[config.mk]
export PLATFORM = ihp-sg13g2
export DESIGN_NAME = tea_cipher_engine
export DESIGN_NICKNAME = d
export VERILOG_FILES = /design/src/rtl/tea_cipher_engine.sv
export SDC_FILE = /design/constraint.sdc
export NUM_CORES = 2
export LEC_CHECK = 0
export ABC_AREA = 1
export BUFFER_PORTS_ARGS = -buffer_cell sg13g2_buf_4
export CORE_MARGIN = 24
export CORE_UTILIZATION = 65
export DETAILED_ROUTE_END_ITERATION = 12
export PLACE_DENSITY = 0.84
export REMOVE_ABC_BUFFERS = 1
export SLEW_MARGIN = 0
export SYNTH_ARGS = -nofsm -noshare
export SYNTH_HDL_FRONTEND = slang
export SYNTH_SLANG_ARGS = --single-unit
[constraint.sdc]
create_clock -name clk -period 15.08 [get_ports clk]
set_input_delay 1.508 -clock clk [delete_from_list [all_inputs] [get_ports clk]]
set_output_delay 1.508 -clock clk [all_outputs]
set_load 0.01 [all_outputs]
[src/rtl/tea_cipher_engine.sv]
// Iterative TEA block cipher engine with valid/ready handshakes on both sides.
// Computes ROUNDS_PER_CYCLE TEA cycles per clock, ROUNDS TEA cycles per block.
module tea_cipher_engine #(
  parameter int          ROUNDS           = 32,
  parameter int          ROUNDS_PER_CYCLE = 1,
  parameter logic [31:0] DELTA            = 32'h9E3779B9
) (
  input  logic         clk,
  input  logic         reset,
  input  logic         in_valid,
  output logic         in_ready,
  input  logic         in_mode,
  input  logic [63:0]  in_data,
  input  logic [127:0] in_key,
  output logic         out_valid,
  input  logic         out_ready,
  output logic [63:0]  out_data,
  output logic         out_mode,
  output logic         busy
);

  localparam int N     = ROUNDS / ROUNDS_PER_CYCLE;
  localparam int CNT_W = (N > 1) ? $clog2(N) : 1;
  localparam logic [CNT_W-1:0] LAST_CNT = CNT_W'(N - 1);
  // Decryption walks the key schedule backwards from the final encrypt sum.
  localparam logic [31:0] DEC_SUM_INIT = 32'(64'(DELTA) * 64'(ROUNDS));

  if (ROUNDS < 1) begin : g_bad_rounds
    $error("tea_cipher_engine: ROUNDS must be >= 1");
  end
  if (ROUNDS_PER_CYCLE < 1 || (ROUNDS % ROUNDS_PER_CYCLE) != 0) begin : g_bad_unroll
    $error("tea_cipher_engine: ROUNDS_PER_CYCLE must divide ROUNDS exactly");
  end

  typedef enum logic [1:0] {
    IDLE = 2'd0,
    RUN  = 2'd1,
    DONE = 2'd2
  } state_e;

  state_e           state_q, state_d;
  logic [CNT_W-1:0] cnt_q, cnt_d;
  logic [31:0]      v0_q, v0_d;
  logic [31:0]      v1_q, v1_d;
  logic [31:0]      sum_q, sum_d;
  logic [127:0]     key_q, key_d;
  logic             mode_q, mode_d;
  logic [63:0]      out_data_q, out_data_d;
  logic             out_mode_q, out_mode_d;

  logic [31:0] k0, k1, k2, k3;
  logic [31:0] rv0, rv1, rsum;

  assign k0 = key_q[127:96];
  assign k1 = key_q[95:64];
  assign k2 = key_q[63:32];
  assign k3 = key_q[31:0];

  function automatic logic [31:0] tea_mix(
    input logic [31:0] v,
    input logic [31:0] s,
    input logic [31:0] ka,
    input logic [31:0] kb
  );
    return ((v << 4) + ka) ^ (v + s) ^ ((v >> 5) + kb);
  endfunction

  // Chain of ROUNDS_PER_CYCLE TEA cycles starting from the registered state.
  always_comb begin
    rv0  = v0_q;
    rv1  = v1_q;
    rsum = sum_q;
    for (int i = 0; i < ROUNDS_PER_CYCLE; i++) begin
      if (!mode_q) begin
        rsum = rsum + DELTA;
        rv0  = rv0 + tea_mix(rv1, rsum, k0, k1);
        rv1  = rv1 + tea_mix(rv0, rsum, k2, k3);
      end else begin
        rv1  = rv1 - tea_mix(rv0, rsum, k2, k3);
        rv0  = rv0 - tea_mix(rv1, rsum, k0, k1);
        rsum = rsum - DELTA;
      end
    end
  end

  always_ff @(posedge clk) begin
    if (reset) begin
      state_q    <= IDLE;
      cnt_q      <= '0;
      v0_q       <= '0;
      v1_q       <= '0;
      sum_q      <= '0;
      key_q      <= '0;
      mode_q     <= 1'b0;
      out_data_q <= '0;
      out_mode_q <= 1'b0;
    end else begin
      state_q    <= state_d;
      cnt_q      <= cnt_d;
      v0_q       <= v0_d;
      v1_q       <= v1_d;
      sum_q      <= sum_d;
      key_q      <= key_d;
      mode_q     <= mode_d;
      out_data_q <= out_data_d;
      out_mode_q <= out_mode_d;
    end
  end

  always_comb begin
    state_d = state_q;
    unique case (state_q)
      IDLE:    if (in_valid) state_d = RUN;
      RUN:     if (cnt_q == LAST_CNT) state_d = DONE;
      DONE:    if (out_ready) state_d = IDLE;
      default: state_d = IDLE;
    endcase
  end

  // Inputs are only captured on accept; result registers only load on the last round.
  always_comb begin
    cnt_d      = cnt_q;
    v0_d       = v0_q;
    v1_d       = v1_q;
    sum_d      = sum_q;
    key_d      = key_q;
    mode_d     = mode_q;
    out_data_d = out_data_q;
    out_mode_d = out_mode_q;
    unique case (state_q)
      IDLE: begin
        if (in_valid) begin
          v0_d   = in_data[63:32];
          v1_d   = in_data[31:0];
          key_d  = in_key;
          mode_d = in_mode;
          cnt_d  = '0;
          sum_d  = in_mode ? DEC_SUM_INIT : 32'd0;
        end
      end
      RUN: begin
        v0_d  = rv0;
        v1_d  = rv1;
        sum_d = rsum;
        cnt_d = cnt_q + 1'b1;
        if (cnt_q == LAST_CNT) begin
          out_data_d = {rv0, rv1};
          out_mode_d = mode_q;
        end
      end
      default: ;
    endcase
  end

  always_comb begin
    in_ready  = (state_q == IDLE);
    out_valid = (state_q == DONE);
    busy      = (state_q != IDLE);
    out_data  = out_data_q;
    out_mode  = out_mode_q;
  end

endmodule

==> summary.md <==
| Metric | Value |
|---|---|
| Crit. Startpoint | `sum_q[1]$_SDFFE_PP0P_` |
| DRC viols | `0` |
| Post-cts gate resize count | `0` |
| Antenna cells | `0` |
| Max-slew violation count | `0` |
| Min-delay src | `cnt_q[3]$_SDFFE_PP0P_` |
| Area of the core | `between 90000 and 100000 sq um` |
| Commonest cells post-synth | `nand2_1 (1640), inv_1 (589), nor2_1 (583), xnor2_1 (523), a21oi_1 (504)` |
| DRT Pass-1 Iters | `5` |
| Metal2 wire length | `77.8 mm` |
| Critical Path End Type | `flop` |
| Final setup vio count | `0` |
| CP Class | `reg -> reg` |
| Clock root buffer | `buf_16` |
| Tap Count | `0` |
| Via density | `a little over 6` |
| Hpwl dp | `roughly 160 mm` |
| Actual slew at the worst max-slew pin | `~0.45 ns` |
| Vias in the first global route | `about 38000` |
| CP top delay family | `simple AND/OR/NAND/NOR gates` |
| Most frequent cell after synthesis | `nand2_1` |
| Fmax | `roughly 140 MHz` |
| MaxCap Viol Count | `0` |
| Min-delay worst type | `reg -> reg` |
| Mapped Area | `65900 sq um` |
| Proportion of layout cells with a drive suffix above 1 | `8.12%` |
| Routed wire length | `185 mm` |
| Setup Buffers After CTS | `0` |
| Avg Inst Size Synth | `10.7 sq um` |
| Post-route ant nets | `0` |
| Port Buffers | `around 260` |
| TritonCTS clock tree | `done` |
| Pins over their fanout limit | `0` |
| WP data arrival | `7.29 ns` |
| Crit path largest cell delay | `between 0.3 and 0.4 ns` |
| IO Pins | `265` |
| WL/cell | `~28 um` |
| Ys flop type | `dfrbpq_1` |
| Ratio of final minimum period to clock period | `between 40% and 50%` |
| CTS buffer count | `47` |
| Worst r2r src | `sum_q[1]$_SDFFE_PP0P_` |
| Antenna violations before repair | `0` |
| Total GRT Usage | `17.5%` |
| Slew margin rel. | `around 80%` |
| DR iter-0 viols | `about 3100` |
| Final worst path period need | `7.13 ns` |
| Worst Skew | `between 0.009 and 0.01 ns` |
| Vias | `41027` |
| Initial core utilization | `between 60% and 70%` |
| Die height | `367 um` |
| Die ar. | `134000 sq um` |
| Synthesized flop and latch total | `between 200 and 300` |
| Startpoint types | `flop` |
| Final #Nets | `~7000` |
| Synth top area cells | `dfrbpq_1 (22%), nand2_1 (18%), xnor2_1 (12%), a21oi_1 (6.9%), nor2_1 (6.4%)` |
| First-pass GRT wire length | `~270 mm` |
| Syn Inst Count | `6137` |
| WL Metal4 | `between 15 and 20 mm` |
| CP Data Required Time | `between 15 and 20 ns` |
| CTS H-tree depth | `3` |
| Post-synth top area cell | `dfrbpq_1` |
| R2R Setup Slk | `between 7 and 8 ns` |
| Max clock buf depth | `3` |
| Synth-to-layout area growth | `9.81%` |
| Largest net degree at the start of global routing | `9` |
| Status | `finished, final reports clean` |
| Yosys top cell area share | `about 22%` |
| Synth warn | `1` |
| Fin Setup TNS | `0 ns` |
| Crit-path most repeated cell | `nand3_1` |
| GPL Wtd Cong | `between 0.6 and 0.7` |
| Yosys cell types | `35` |
| Worst skew pair latency | `between 0.2 and 0.3 ns` |
| RSZ-0062 raised after global routing | `no` |
| Final hold violations | `0` |
| Seq/Total Area, Yosys | `22.1%` |
| WP buf/inv | `2` |
| CTS clk-pin slew, worst paths | `about 0.03 ns` |
| CP max-delay cell | `xnor2_1` |
| Die width | `roughly 370 um` |
| Worst Path Max Fanout | `8` |
| CTS Hold Buffers Added | `0` |
| Clock Sinks | `just under 300` |
| Global route total overflow | `0` |
| Metal3 wire length | `roughly 87 mm` |
| Row count | `between 80 and 90` |
## cell type report
class / count / area [sq um]
Fill cell: 5369 / 27400
Clock buffer: 50 / 2270
Timing Repair Buffer: 478 / 5390
Inverter: 630 / 3530
Clock inverter: 1 / 5.44
Multi-Input combinational cell: 4876 / 44500
Sequential cell: 297 / 14500
Tie cell: 297 / 2160
## sequential cells by signal, summed over array words and instances (netlist names)
signal	count
out_mode	1
out_data	64
mode_q	1
sum_q	32
v1_q	32
state_q	2
v0_q	32
cnt_q	5
key_q	128
## per-layer routing
layer,GRT usage [%],vias up,share of wire [%]
Metal1,-,20097,-
Metal2,38.6,18513,42
Metal3,30.0,2280,47
Metal4,1.99,137,10
Metal5,0.217,-,0.91
## logic make-up (layout without fill, tap and decap cells)
| kind of cell | count (synthesis) | in the layout | synth area share, % |
|---|---|---|---|
| and+or+nand+nor | 3255 | 3255 | 39.5 |
| other | 1 | 297 | 0.0110 |
| buffers and inverters | 963 | 1159 | 10.4 |
| AOI/OAI and AO/OA | 977 | 977 | 13.9 |
| DFF | 297 | 297 | 22.1 |
| xor gates and xnor gates | 644 | 644 | 14.2 |
## per-stage QoR
| step | instance area, sq um | std cells | hold WS [ns] | utilization, % | setup slack [ns] |
|---|---|---|---|---|---|
| after floorplan | 64800 | 6100 | 0.265 | - | 5.46 |
| after global placement | 70100 | 6578 | 0.273 | 70.3 | 8.56 |
| after detailed placement | 70100 | 6578 | 0.280 | 70.3 | 8.33 |
| after CTS | 72400 | 6629 | 0.285 | 72.5 | 8.28 |
| after global routing | 72400 | 6629 | 0.311 | 72.5 | 7.57 |
| final | 72400 | 6629 | 0.285 | 72.5 | 7.95 |
## final timing paths
| path | cells after the start | to |
|---|---|---|
| worst min-delay path | 2 | cnt_q[3]$_SDFFE_PP0P_ |
| worst max register to register | 53 | v1_q[30]$_SDFFE_PP0P_ |
| worst min register to register | 2 | cnt_q[3]$_SDFFE_PP0P_ |
| worst max-delay path | 53 | v1_q[30]$_SDFFE_PP0P_ |
## worst register-to-register path: cells and delay by family, from the launching register on
kind,cells,stage delay (ns)
flip-flops,1,0.23
buffers and inverters,2,0.11
XOR/XNOR,4,0.93
AND/OR/NAND/NOR,44,5.43
AO/OA/AOI/OAI,3,0.30
## layout by cell type, fill, tap and decap left out, drive strengths merged
| master | netlist | final |
|---|---|---|
| tiehi | 1 | 297 |
| a21o | 29 | 29 |
| a21oi | 509 | 509 |
| inv | 630 | 631 |
| buf | 332 | 528 |
| nor2b | 140 | 140 |
| nand4 | 8 | 8 |
| nor4 | 1 | 1 |
| nor3 | 7 | 7 |
| a221oi | 23 | 23 |
| nand2 | 1792 | 1792 |
| nand2b | 210 | 210 |
| dfrbpq | 297 | 297 |
| and2 | 38 | 38 |
| nor2 | 597 | 597 |
| nand3b | 42 | 42 |
| o21ai | 402 | 402 |
| a22oi | 14 | 14 |
| or2 | 11 | 11 |
| nand3 | 409 | 409 |
| xnor2 | 523 | 523 |
| xor2 | 121 | 121 |
Power is not shown: default switching activity piles up to over one toggle a cycle in this logic, so the estimate is an artifact.
